$ cat src/rtl/rf_write_arbiter_if.sv
// Write-back bus between the requesters (ALU, load unit, CSR unit) and the
// register-file write arbiter, plus the registered write port and bypass view.
interface rf_write_arbiter_if #(
  parameter int unsigned NUM_REQ    = 3,
  parameter int unsigned DATA_WIDTH = 32
);
  logic                           hold;
  logic [NUM_REQ-1:0]             req_valid;
  logic [NUM_REQ*5-1:0]           req_address;
  logic [NUM_REQ*DATA_WIDTH-1:0]  req_value;
  logic [NUM_REQ-1:0]             req_ready;
  logic                           write_enable;
  logic [4:0]                     address_write;
  logic [DATA_WIDTH-1:0]          value_write;
  logic [2:0]                     write_source;
  logic                           pending_valid;
  logic [4:0]                     pending_address;

  // Requester / pipeline side.
  modport master (
    output hold, req_valid, req_address, req_value,
    input  req_ready, write_enable, address_write, value_write, write_source,
           pending_valid, pending_address
  );

  // Arbiter side.
  modport slave (
    input  hold, req_valid, req_address, req_value,
    output req_ready, write_enable, address_write, value_write, write_source,
           pending_valid, pending_address
  );
endinterface

$ cat src/rtl/rf_write_arbiter.sv
// Round-robin arbiter for the single register-file write port. One request is
// granted per cycle (combinational ready), and the winner is registered onto the
// write port with a latency of one cycle. Writes to x0 are consumed but dropped.
module rf_write_arbiter #(
  parameter int unsigned NUM_REQ    = 3,
  parameter int unsigned DATA_WIDTH = 32
) (
  input logic               clk,
  input logic               reset_n,
  rf_write_arbiter_if.slave bus
);
  localparam int unsigned     IdxW    = $clog2(NUM_REQ);
  localparam logic [IdxW:0]   NumReqW = (IdxW + 1)'(NUM_REQ);

  logic [IdxW-1:0]       ptr_q, ptr_d;
  logic [NUM_REQ-1:0]    grant;
  logic [IdxW-1:0]       gnt_idx;
  logic                  accept;
  logic [4:0]            sel_addr;
  logic [DATA_WIDTH-1:0] sel_val;

  logic                  we_q;
  logic [4:0]            addr_q;
  logic [DATA_WIDTH-1:0] val_q;
  logic [2:0]            src_q;

  // Search upward from the pointer, wrapping, for the first valid requester.
  always_comb begin
    logic [IdxW:0] cand;
    cand    = '0;
    grant   = '0;
    gnt_idx = '0;
    accept  = 1'b0;
    if (reset_n && !bus.hold) begin
      for (int k = 0; k < int'(NUM_REQ); k++) begin
        cand = {1'b0, ptr_q} + (IdxW + 1)'(k);
        if (cand >= NumReqW) cand = cand - NumReqW;
        if (!accept && bus.req_valid[cand[IdxW-1:0]]) begin
          accept  = 1'b1;
          gnt_idx = cand[IdxW-1:0];
        end
      end
    end
    if (accept) grant[gnt_idx] = 1'b1;
  end

  // Mux the winner's address/data and compute the next priority pointer.
  always_comb begin
    sel_addr = '0;
    sel_val  = '0;
    for (int k = 0; k < int'(NUM_REQ); k++) begin
      if (gnt_idx == IdxW'(k)) begin
        sel_addr = bus.req_address[5*k +: 5];
        sel_val  = bus.req_value[DATA_WIDTH*k +: DATA_WIDTH];
      end
    end
    ptr_d = ptr_q;
    if (accept) ptr_d = (gnt_idx == IdxW'(NUM_REQ - 1)) ? '0 : gnt_idx + 1'b1;
  end

  // Register the accepted write; reset discards any write in flight.
  always_ff @(posedge clk or negedge reset_n) begin
    if (!reset_n) begin
      ptr_q  <= '0;
      we_q   <= 1'b0;
      addr_q <= '0;
      val_q  <= '0;
      src_q  <= '0;
    end else begin
      ptr_q <= ptr_d;
      we_q  <= accept && (sel_addr != 5'd0);
      if (accept) begin
        addr_q <= sel_addr;
        val_q  <= sel_val;
        src_q  <= 3'(gnt_idx);
      end
    end
  end

  // Drive the bus; the bypass view masks the address when nothing is in flight.
  always_comb begin
    bus.req_ready       = grant;
    bus.write_enable    = we_q;
    bus.address_write   = addr_q;
    bus.value_write     = val_q;
    bus.write_source    = src_q;
    bus.pending_valid   = we_q;
    bus.pending_address = we_q ? addr_q : 5'd0;
  end
endmodule
$ cat src/flat_wrapper.sv
// flat-port wrapper written by rule: the top's interface ports become plain ports
module rf_write_arbiter_flat 
#(
  parameter int unsigned NUM_REQ    = 3,
  parameter int unsigned DATA_WIDTH = 32
)
  (clk, reset_n, bus_hold, bus_req_valid, bus_req_address, bus_req_value, bus_req_ready, bus_write_enable, bus_address_write, bus_value_write, bus_write_source, bus_pending_valid, bus_pending_address);
  rf_write_arbiter_if #(.NUM_REQ(NUM_REQ), .DATA_WIDTH(DATA_WIDTH)) bus_i ();
  input logic clk;
  input logic reset_n;
  input wire logic [$bits(bus_i.hold)-1:0] bus_hold;
  input wire logic [$bits(bus_i.req_valid)-1:0] bus_req_valid;
  input wire logic [$bits(bus_i.req_address)-1:0] bus_req_address;
  input wire logic [$bits(bus_i.req_value)-1:0] bus_req_value;
  output wire logic [$bits(bus_i.req_ready)-1:0] bus_req_ready;
  output wire logic [$bits(bus_i.write_enable)-1:0] bus_write_enable;
  output wire logic [$bits(bus_i.address_write)-1:0] bus_address_write;
  output wire logic [$bits(bus_i.value_write)-1:0] bus_value_write;
  output wire logic [$bits(bus_i.write_source)-1:0] bus_write_source;
  output wire logic [$bits(bus_i.pending_valid)-1:0] bus_pending_valid;
  output wire logic [$bits(bus_i.pending_address)-1:0] bus_pending_address;
  assign bus_i.hold = bus_hold;
  assign bus_i.req_valid = bus_req_valid;
  assign bus_i.req_address = bus_req_address;
  assign bus_i.req_value = bus_req_value;
  assign bus_req_ready = bus_i.req_ready;
  assign bus_write_enable = bus_i.write_enable;
  assign bus_address_write = bus_i.address_write;
  assign bus_value_write = bus_i.value_write;
  assign bus_write_source = bus_i.write_source;
  assign bus_pending_valid = bus_i.pending_valid;
  assign bus_pending_address = bus_i.pending_address;
  rf_write_arbiter #(.NUM_REQ(NUM_REQ), .DATA_WIDTH(DATA_WIDTH)) u_core (.clk(clk), .reset_n(reset_n), .bus(bus_i));
endmodule
$ cat config.mk
export PLATFORM = ihp-sg13g2
export DESIGN_NAME = rf_write_arbiter_flat
export DESIGN_NICKNAME = d
export VERILOG_FILES = /design/src/rtl/rf_write_arbiter_if.sv /design/src/rtl/rf_write_arbiter.sv /design/src/flat_wrapper.sv
export SDC_FILE = /design/constraint.sdc
export NUM_CORES = 1
export LEC_CHECK = 0
export ABC_AREA = 0
export BUFFER_PORTS_ARGS = -buffer_cell sg13g2_buf_2
export CORE_MARGIN = 25
export CORE_UTILIZATION = 45
export DETAILED_ROUTE_END_ITERATION = 12
export HOLD_SLACK_MARGIN = 0.06
export MAX_ROUTING_LAYER = Metal4
export PLACE_DENSITY_LB_ADDON = 0.1
export SYNTH_ARGS = -nofsm -noshare
export SYNTH_HDL_FRONTEND = slang
export SYNTH_SLANG_ARGS = --single-unit
export TNS_END_PERCENT = 20
$ cat constraint.sdc
create_clock -name clk -period 2.35 [get_ports clk]
set_input_delay 0.1175 -clock clk [delete_from_list [all_inputs] [get_ports clk]]
set_output_delay 0.1175 -clock clk [all_outputs]
set_load 0.1 [all_outputs]
# Word-level counts from Yosys, hierarchy flattened

Cells that the tools add are included.

Register bits: 42
Bits of input ports: 117
Output and inout bits: 50
Word-level logic and storage cells: 64

Add/subtract/negate cells: 6
Magnitude comparators: 8
Equal/unequal tests: 2
Mux-type cells: 33
Reductions and logical operators: 10

Operator list:

| operator            | count |
|---|---|
| $mux 32             | 3 |
| $mux 2              | 11 |
| $mux 5              | 4 |
| $lt 2x3->1 const B  | 4 |
| $mux 1              | 10 |
| $bmux 1 s2          | 3 |
| $ge 3x2->1 const B  | 2 |
| $sub 2x2->2 const B | 3 |
| $logic_and 1x1->1   | 5 |
| $reduce_bool 5->1   | 1 |
| $add 2x1->3 const B | 1 |
| $add 2x2->3 const B | 1 |
| $logic_not 1->1     | 3 |
| $mux 3              | 1 |
| $add 2x1->2 const B | 1 |
| $demux 1 s2         | 1 |
| $eq 2x1->1 const B  | 1 |
| $eq 2x2->1 const B  | 1 |
| $ge 2x1->1 const B  | 1 |
| $ge 2x2->1 const B  | 1 |
| $logic_not 2->1     | 1 |

# Logic depth before layout (Yosys ltp)

Gate-level depths: netlist (run 1).

Depth in word-level cells: 21
Mapped depth: 8
Gate-level depth less buffers: 6

# Least setup slack after synthesis (run 1)

No wires, ideal clock.

Path type: register -> register
Start: register u_core.ptr_q[1]
End: register u_core.val_q[18] (netlist: u_core.bus.value_write[18])
Library setup time: 121 ps
Data arrival time: 1,155 ps
Data required time: 2,229 ps
Setup slack: 1,074 ps
Cell stages (with the launch flop): 9
Buffers on the path: 3
Period minus slack after synthesis: 1,276 ps
Path through: dfrbpq_1 > a21o_1 > a221oi_1 > buf_4 > and2_1 > buf_2 > buf_2 > a22oi_1 > nand3_1

Word-level cells in the longest chain between the ends: 19
Elaborated cells on any way between the ends: 40
Classes of those cells: add/sub (5); order compare (3); eq/ne (2); mux (25); reduce/logical (5)

RTL lines:

| element                                              | line                   | RTL |
|---|---|---|
| start, declared                                      | rf_write_arbiter.sv:15 | `logic [IdxW-1:0] ptr_q, ptr_d;` |
| start signal, assigned                               | rf_write_arbiter.sv:70 | `ptr_q <= ptr_d;` |
| branches (longest 19 deep; another with $add 2x1->3) | -                      |  |
| end signal, assigned                                 | rf_write_arbiter.sv:74 | `val_q <= sel_val;` |
| end, declared                                        | rf_write_arbiter.sv:24 | `logic [DATA_WIDTH-1:0] val_q;` |

Parallel ways; which one is timed is not known. The select of a mux whose other input is x is not followed.
A chain may end at the register's enable or synchronous reset.

# Worst setup path after layout (run 1)

Start: register u_core.ptr_q[1]
End: output port bus_req_ready[1]

Word-level cells in the longest chain between the ends: 20
Elaborated cells on any way between the ends: 40
Classes of those cells: add/sub (5); order compare (5); mux (25); reduce/logical (5)

RTL lines:

| element                                              | line                   | RTL |
|---|---|---|
| branches (longest 19 deep; another with $add 2x1->3) | -                      |  |
| $mux 3 (*)                                           | rf_write_arbiter.sv:44 | `if (accept) grant[gnt_idx] = 1'b1;` |
| end, declared                                        | flat_wrapper.sv:15     | `output wire logic [$bits(bus_i.req_ready)-1:0] bus_req_ready;` |

Every way passes the cells marked *. The select of a mux whose other input is x is not followed.

==> reports/metrics.yaml, run 1 <==
r2r_slack_ns: 0.70
fin_setup_tns_ns: 0
cts-root-buf: "sg13g2_buf_4"
fin_total_pwr_mw: 2.387
detail_route.vias_per_cell: 5.613
post_synth_num_cell_types: 24
clock_path_buffers: 2
post-route-drc-count: 0
grt_first_pass_wirelength_um: 19100
clk-insertion-delay-late_ns: 0.23
run_status: "completed"
global_route.overflow_total: 0
die_height_um: 144.5
setup_viol: 0
drt_first_pass_iters: 4
standard_cell_rows: 24
dp.final_hpwl_um: 11070
clock_tree_from_tritoncts: "built"
antenna_cells: 0
cts_sinks: 41
crit_path_end_kind: "primary output"
initialDrtViolationCount: 198
hold_path_startpoint: "bus_req_value[15]"
grt_setup_unrepaired: "false"
crit_start: "u_core.ptr_q[1]"
hp-class: "in -> reg"
timing.fmax_mhz: 566.8
final.setup.worst_slack_ns: 0.5856
cts_max_level: 3
timing.hold.ws_ns: 0.06719
critPathArrivalTime_ns: 1.65
clk_pin_slew_ns: 0.05
layout_worst_path_cycle_share_pct: 75.08
critPathLaunchType: "flop"
dpl.cell_count: 427
routed-via-count: 2565
design.portCount: 167
path_class: "reg -> out"
largest_driver_fanout_on_the_critical_path: 8
count_of_inserted_tapcells: 0
number_of_buffers_created_by_cts: 9
gpl.final_weighted_congestion: 0.7461
timing_hold_violations_final: 0
postSynthAreaPerCell_um2: 15.68
finalClockSkew_ns: 0.004716
die-area_um2: 20870
worst_ir_drop_vdd_mv: 4.015
dominantRegCellSynth: "sg13g2_dfrbpq_1"
slowest_stage: "sg13g2_a221oi_1"
worstRegToRegCells: 7
totalWireLength_um: 13470
layout.cells.non_filler: 457
initial_utilization_pct: 47.29
place_ws_ns: 0.7297
placement.cell_area_um2: 5534
synth.yosys.seq_area_share_pct: 50.04
syn-instance-count: 256
synth_seq_cells: 41
number_of_nets_in_the_synthesized_netlist: 373
grt_max_degree: 9
areaGrowthSynthToFinish_pct: 47.72
max_slew.worst_pin.slew_ns: 0.4421
synth-warning-count: 1
die_w_um: 144.5
critical_path.max_stage_delay_ns: 0.37
max-slew-margin-rel_pct: 82.37
rr_startpoint: "u_core.ptr_q[1]"
max_fanout_violation_count: 0
final_period_minus_worst_setup_slack_ns: 1.764
crit_path_end: "bus_req_ready[1]"
cap_violations: 0
maxSlewViolCount: 0
first_global_vias: 2684
placeableCoreArea_um2: 8491
io_buffers: 165
nets: 569
worst_r2r_endpoint: "u_core.bus.address_write[2]"
fraction_of_final_layout_cells_with_drive_strength_greater_than_1_pct: 38.51
post-cts-setup-buffer-count: 0
cp_data_required_time_ns: 2.23
ant_nets: 0
final_cell_area_um2: 5931
groute.usage.overall_pct: 11.56
worstPathCellList: "a21o_1, a221oi_1, and2_1, buf_1, buf_2"
power.static_leakage_nw: 199.9
grt_antenna_before_repair: 0
final_core_utilization_pct: 69.85
power_density_nw_per_um2: 402.5
wire_per_inst_um: 29.47
synth_cell_area_um2: 4015
area by class of cell:
class                   count  area [µm²]
clock buffers               9       130.6
clock inverters             7       38.10
fillers                   430        2560
inverters                   4       21.77
multi-input cells         188        1796
flip-flops and latches     41        2009
tie cells                   1       7.258
repair buffers            207        1929
state kept, by name (all words and copies together), names as in the netlist:
signal                    flops
u_core.bus.value_write       32
u_core.bus.address_write      5
u_core.ptr_q                  2
u_core.bus.pending_valid      1
u_core.bus.write_source       1
Yosys cell counts, drive strengths merged, types with 2 or more instances:
master,n,share of area [%]
inv,4,0.54
nand2,57,10
a21oi,18,4.1
or2,2,0.45
nand3,21,4.7
dfrbpq,41,50
a22oi,36,9.7
nor2b,4,1.1
and2,7,1.6
nand2b,3,0.68
a21o,19,6.0
a221oi,3,1.1
mux2,3,1.4
nor2,4,0.72
o21ai,7,1.6
buf,22,4.5
where the power goes:
group          switching, mW  internal (mW)
combinational          0.676          0.226
clock                  0.167          0.150
sequential            0.0509           1.12
total                  0.893           1.49
layer usage:
layer,track usage (%),vias up,wire (µm)
Metal2,19.27,1173,6672
Metal4,0.3652,0,375
Metal3,14.25,58,6418
Metal5,-,-,0
Metal1,-,1334,-
how the worst min path moves through the flow:
stage | depth (start not counted) | slack, ns | to
after global routing | 3 | 0.06 | u_core.bus.value_write[10]
after CTS | 3 | 0.06 | u_core.bus.value_write[27]
after global placement | 2 | 0.29 | u_core.bus.address_write[3]
after detailed placement | 2 | 0.29 | u_core.bus.address_write[3]
after floorplan | 0 | 0.21 | u_core.bus.address_write[0]
final | 3 | 0.07 | u_core.bus.value_write[15]
repair_timing:
action | CTS | global route
hold buffers | 8 | 6
resized for setup | 0 | 0
endpoints found under the hold margin | 8 | 6
kinds of logic (layout without fill, tap and decap cells):
family                 Yosys count  count (layout)  synth area share [%]
AND/OR/NAND/NOR                102             102                 20.88
AO/OA/AOI/OAI                   83              83                 22.48
flip-flops                      41              41                 50.04
buffers and inverters           26             227                 5.063
multiplexers                     3               3                 1.356
other                            1               1                0.1808
cell usage in the layout, fill, tap and decap left out, types with 4 or more instances in the layout:
master                instances
sg13g2_a21o_1                19
sg13g2_a21oi_1               18
sg13g2_a22oi_1               36
sg13g2_and2_1                 7
sg13g2_buf_1                 28
sg13g2_buf_2                165
sg13g2_buf_4                  9
sg13g2_dfrbpq_1              41
sg13g2_dlygate4sd3_1         14
sg13g2_inv_1                 11
sg13g2_nand2_1               57
sg13g2_nand3_1               21
sg13g2_nor2_1                 4
sg13g2_o21ai_1                7
critical path, delay by kind of cell, from the launching register on:
kind / cells / cell delay, ns
buffers and inverters: 2 / 0.44
AOI/OAI and AO/OA: 2 / 0.51
DFF: 1 / 0.24
and+or+nand+nor: 1 / 0.22
Note: power is estimated with default switching activity, not from simulation.
==> run 2: changes to the inputs <==
CORE_UTILIZATION = 40   (was 45)
clock period = 1.5 ns   (was 2.35 ns; I/O delays follow)
==> run 2 against run 1 <==
Clock-buffer cell count unchanged. Worst hold slack better by 0.021 ns. Sequential power up 56%. Worst setup slack got worse by 0.48 ns. Total power increased by 61%. Cell area is 14% higher. Combinational power up 70%.
==> reports/metrics.yaml, run 2 (synthesis results as in run 1) <==
run_status: "completed"
detail_route.vias_per_cell: 5.559
wl_metal4_um: 515
design.portCount: 167
power_density_nw_per_um2: 569.8
die_w_um: 150.2
io_buffers: 165
hp-class: "in -> async"
max_slew.worst_pin.slew_ns: 0.2716
wl_metal3_um: 6902
power.switching_fraction_pct: 37.35
dpl.cell_count: 436
grt_antenna_before_repair: 0
number_of_buffers_created_by_cts: 9
crit_start: "u_core.ptr_q[1]"
rr_startpoint: "u_core.ptr_q[1]"
fraction_of_final_layout_cells_with_drive_strength_greater_than_1_pct: 35.18
critPathArrivalTime_ns: 1.51
maxSlewViolCount: 0
largest_driver_fanout_on_the_critical_path: 8
die-area_um2: 22560
max-slew-margin-rel_pct: 89.17
post-route-drc-count: 0
worstRegToRegCells: 7
totalWireLength_um: 15300
cp_data_required_time_ns: 1.61
cap_violations: 0
wire_per_inst_um: 30.25
antenna_cells: 0
grt_first_pass_wirelength_um: 22170
seqPwrFrac_pct: 47.5
initial_utilization_pct: 41.12
routed-via-count: 2813
power_frac_clock_pct: 12.9
dp.final_hpwl_um: 11240
setup_viol: 0
placeableCoreArea_um2: 9765
cts_sinks: 41
timing.fmax_mhz: 715.1
max_fanout_violation_count: 0
switchingPower_mw: 1.440
crit_path_end_kind: "flop"
count_of_inserted_tapcells: 0
drt_first_pass_iters: 4
groute.usage.overall_pct: 12.87
clk-insertion-delay-late_ns: 0.23
clock_path_buffers: 2
worst_ir_drop_vdd_mv: 4.712
layout.cells.non_filler: 506
share_of_power_burned_in_combinational_logic_pct: 39.6
standard_cell_rows: 26
first_global_vias: 3000
layout_worst_path_cycle_share_pct: 93.22
critPathLaunchType: "flop"
die_height_um: 150.2
fin_setup_tns_ns: 0
grt_setup_unrepaired: "false"
cts-root-buf: "sg13g2_buf_4"
power.internal_mw: 2.414
gpl.final_weighted_congestion: 0.7548
ant_nets: 0
final.fill_count: 473
wirelength_metal2_um: 7887
largest_reg_flops: 32
most-common-layout-cells: "sg13g2_buf_2, sg13g2_nand2_1, sg13g2_dlygate4sd3_1"
nets: 618
areaGrowthSynthToFinish_pct: 68.46
post-cts-setup-buffer-count: 0
path_class: "reg -> reg"
grt_max_degree: 9
clock_tree_from_tritoncts: "built"
global_route.overflow_total: 0
initialDrtViolationCount: 235
finalClockSkew_ns: 0.005592
final_period_minus_worst_setup_slack_ns: 1.398
power.static_leakage_nw: 246.8
most_common_cell_after_layout_fill_and_taps_aside: "sg13g2_buf_2"
cts_max_level: 3
clk_pin_slew_ns: 0.05
timing_hold_violations_final: 0
[run 2: cell count changes in the layout (fill, tap and decap cells not counted), sizes merged]
cell,previous run,this run
dlygate4sd3,14,54
buf,202,211
[run 2: metrics by stage]
step           instance area, µm²  power (mW)  hold WS (ns)  util (%)  worst slack [ns]
2_1_floorplan                4015       2.868        0.1720         -            0.2236
3_3_place_gp                 5710       3.261        0.2544     58.47            0.1591
3_5_place_dp                 5710       3.277        0.2587     58.47           0.04183
4_1_cts                      6744       3.856       0.06401     69.06           0.02425
5_1_grt                      6764       4.013       0.06637     69.27          0.002200
6_report                     6764       3.854       0.08836     69.27            0.1017
[run 2: layout make-up]
| class | instances | area, µm² | share of cell area [%] |
|---|---|---|---|
| clock inverters | 7 | 38.10 | 0.5633 |
| tie cells | 1 | 7.258 | 0.1073 |
| repair buffers | 256 | 2758 | 40.77 |
| clock buffers | 9 | 130.6 | 1.931 |
| multi-input cells | 188 | 1800 | 26.61 |
| inverters | 4 | 21.77 | 0.3219 |
| flip-flops and latches | 41 | 2009 | 29.69 |
[run 2: worst paths after layout]
| path | to | slack (ns) |
|---|---|---|
| worst max-delay path | u_core.bus.value_write[21] | 0.10 |
| worst min-delay path | u_core.bus.value_write[10] | 0.09 |
| worst max register to register | u_core.bus.value_write[21] | 0.10 |
| worst min register to register | u_core.bus.address_write[3] | 0.30 |
| max in group asynchronous | u_core.ptr_q[0] | 0.65 |
| min in group clk | u_core.bus.value_write[29] | 0.10 |
[run 2: power by group through the flow]
stage	Combinational, mW	Sequential, mW	Clock (mW)
3_3_place_gp	1.42	1.84	0
3_5_place_dp	1.43	1.84	0
2_1_floorplan	0.312	2.56	0
6_report	1.53	1.83	0.496
5_1_grt	1.60	1.85	0.563
4_1_cts	1.52	1.83	0.511
[run 2: worst max-delay path, cell delays in order, from the launching register on]
cell,delay [ns]
sg13g2_dfrbpq_1,0.23
sg13g2_a21o_1,0.13
sg13g2_a221oi_1,0.16
sg13g2_buf_1,0.22
sg13g2_buf_1,0.24
sg13g2_a22oi_1,0.13
sg13g2_a21oi_1,0.09
sg13g2_a21o_1,0.08
[run 2: metal layers]
layer	GRT usage [%]	share of wire, %
Metal3	14.45	45
Metal5	-	0
Metal4	0.06254	3.4
Metal2	23.60	52
[run 2: timing repair]
item | 4_1_cts | 5_1_grt
hold buffers | 53 | 1
endpoints found under the hold margin | 18 | 1
gates resized for setup | 0 | 1
setup endpoints to repair | 0 | 17
==> run 3: changes to the inputs <==
CORE_UTILIZATION = 45   (was 40)
CTS_CLUSTER_DIAMETER = 40   (was unset)
clock period = 1.75 ns   (was 1.5 ns; I/O delays follow)
==> run 3 against run 2 <==
Sequential share of layout area grew 2.1 points. Critical path depth grew 1. Highest routed layer unchanged. Non-clock buffer count shrank 28. Via count shrank 3.4%. Die area shrank 7.5%. Largest power group unchanged. Critical path type unchanged. Utilization grew 5.1 points. Largest cell class unchanged. Clock power shrank 14%. Clock skew grew 0.0029 ns. Clock-buffer cell count is the same. Sequential power shrank 14%.
==> reports/metrics.yaml, run 3 (synthesis results as in run 1) <==
ant_nets: 0
largest_reg_flops: 32
cts_sinks: 41
most_common_cell_after_layout_fill_and_taps_aside: "sg13g2_buf_2"
worstRegToRegCells: 8
nets: 590
design.portCount: 167
slowest_stage: "sg13g2_dlygate4sd3_1"
cap_violations: 0
setup_viol: 0
detail_route.vias_per_cell: 5.686
areaGrowthSynthToFinish_pct: 57.25
dp.final_hpwl_um: 11310
worstPathCellList: "a21o_1, a221oi_1, and2_2, buf_1, buf_2, a22oi_1, nand3_1, dlygate4sd3_1"
cp_data_required_time_ns: 1.86
cts-root-buf: "sg13g2_buf_4"
fraction_of_final_layout_cells_with_drive_strength_greater_than_1_pct: 37.66
grt_max_degree: 9
switchingPower_mw: 1.228
seqPwrFrac_pct: 48.1
first_global_vias: 2884
initialDrtViolationCount: 217
groute.usage.overall_pct: 12.91
fin_setup_tns_ns: 0
max_slew.worst_pin.slew_ns: 0.2722
number_of_buffers_and_inverters_on_the_critical_path: 3
gpl.final_weighted_congestion: 0.7372
max_fanout_violation_count: 0
path_class: "reg -> reg"
power.static_leakage_nw: 189.7
placeableCoreArea_um2: 8491
share_of_power_burned_in_combinational_logic_pct: 38.8
crit_path_end_kind: "flop"
grt_antenna_before_repair: 0
timing.hold.worst_path_depth: 3
largest_driver_fanout_on_the_critical_path: 8
wire_per_inst_um: 30.66
grt_setup_unrepaired: "false"
power_density_nw_per_um2: 517.6
die-area_um2: 20870
timing.fmax_mhz: 616.1
critPathLaunchType: "flop"
totalWireLength_um: 14660
worst_path_top_cell_family_by_delay: "buffers and inverters"
cts_max_level: 3
routed-via-count: 2718
die_w_um: 144.5
post-cts-setup-buffer-count: 0
number_of_buffers_created_by_cts: 9
clock_path_buffers: 2
hp-class: "in -> reg"
finalClockSkew_ns: 0.008472
layout_worst_path_cycle_share_pct: 92.75
global_route.overflow_total: 0
io_buffers: 165
most-common-layout-cells: "sg13g2_buf_2, sg13g2_nand2_1, sg13g2_dfrbpq_1"
initial_utilization_pct: 47.29
power.switching_fraction_pct: 37.58
standard_cell_rows: 24
clk-insertion-delay-late_ns: 0.22
antenna_cells: 0
timing_hold_violations_final: 0
max-slew-margin-rel_pct: 89.14
post-route-drc-count: 0
maxSlewViolCount: 0
critPathArrivalTime_ns: 1.73
grt_first_pass_wirelength_um: 21470
critical_path.max_stage_delay_ns: 0.37
power.internal_mw: 2.040
count_of_inserted_tapcells: 0
run_status: "completed"
timing.hold.ws_ns: 0.07330
power_frac_clock_pct: 13.1
clk_pin_slew_ns: 0.05
drt_first_pass_iters: 4
die_height_um: 144.5
final_period_minus_worst_setup_slack_ns: 1.623
cp.depth: 8
clock_tree_from_tritoncts: "built"
worst_ir_drop_vdd_mv: 7.258
run 3: cell count changes in the layout (fill, tap and decap cells not counted), sizes merged:
| cell | delta |
|---|---|
| dlygate4sd3 | -24 |
| buf | -4 |
run 3: final cells by class:
class,count,area (µm²)
clock buffers,9,130.6
clock inverters,7,38.10
fillers,377,2177
inverters,4,21.77
multi-input cells,188,1807
flip-flops and latches,41,2009
tie cells,1,7.258
repair buffers,228,2301
run 3: path summary, 6_finish.rpt:
kind	from	endpoint	slack, ns
setup reg to reg	u_core.ptr_q[1]	u_core.bus.value_write[8]	0.13
setup / recovery	u_core.ptr_q[1]	u_core.bus.value_write[8]	0.13
hold reg to reg	u_core.bus.value_write[9]	u_core.bus.value_write[9]	0.31
hold / removal	bus_req_value[7]	u_core.bus.value_write[7]	0.07
min in group asynchronous	reset_n	u_core.bus.address_write[0]	0.09
max in group asynchronous	reset_n	u_core.bus.value_write[26]	0.88
run 3: power by group through the flow:
stage | logic [mW] | registers, mW | clock network, mW
finish | 1.27 | 1.57 | 0.428
global route | 1.33 | 1.59 | 0.475
CTS | 1.26 | 1.57 | 0.439
floorplan | 0.267 | 2.19 | 0
global placement | 1.21 | 1.58 | 0
detailed placement | 1.22 | 1.58 | 0
run 3: worst reg2reg max path: stages (launching register included):
cell and delay, ns:
sg13g2_dfrbpq_1 0.24, sg13g2_a21o_1 0.13, sg13g2_a221oi_1 0.15, sg13g2_and2_2 0.20, sg13g2_buf_1 0.13, sg13g2_buf_2 0.15
sg13g2_a22oi_1 0.08, sg13g2_nand3_1 0.06, sg13g2_dlygate4sd3_1 0.37
run 3: repair_timing:
action,CTS,global route
endpoints found under the setup margin,0,1
endpoints found under the hold margin,17,0
resized for setup,0,4
hold buffers,30,0
run 3: stage by stage:
step           setup slack (ns)  utilization (%)  std cells  instance area (µm²)  power [mW]
2_1_floorplan            0.4736                -        256                 4015       2.459
3_3_place_gp             0.4034            66.45        432                 5643       2.785
3_5_place_dp             0.3066            66.45        432                 5643       2.800
4_1_cts                 0.05840            74.21        478                 6301       3.271
5_1_grt                 0.04183            74.36        478                 6314       3.387
6_report                 0.1269            74.36        478                 6314       3.268
run 3: metal layers:
metal / routed length, µm / track usage, % / part of all wire, %
Metal2: 7091 / 22.41 / 48
Metal3: 6893 / 15.44 / 47
Metal4: 673 / 0.1289 / 4.6
Metal5: 0 / - / 0
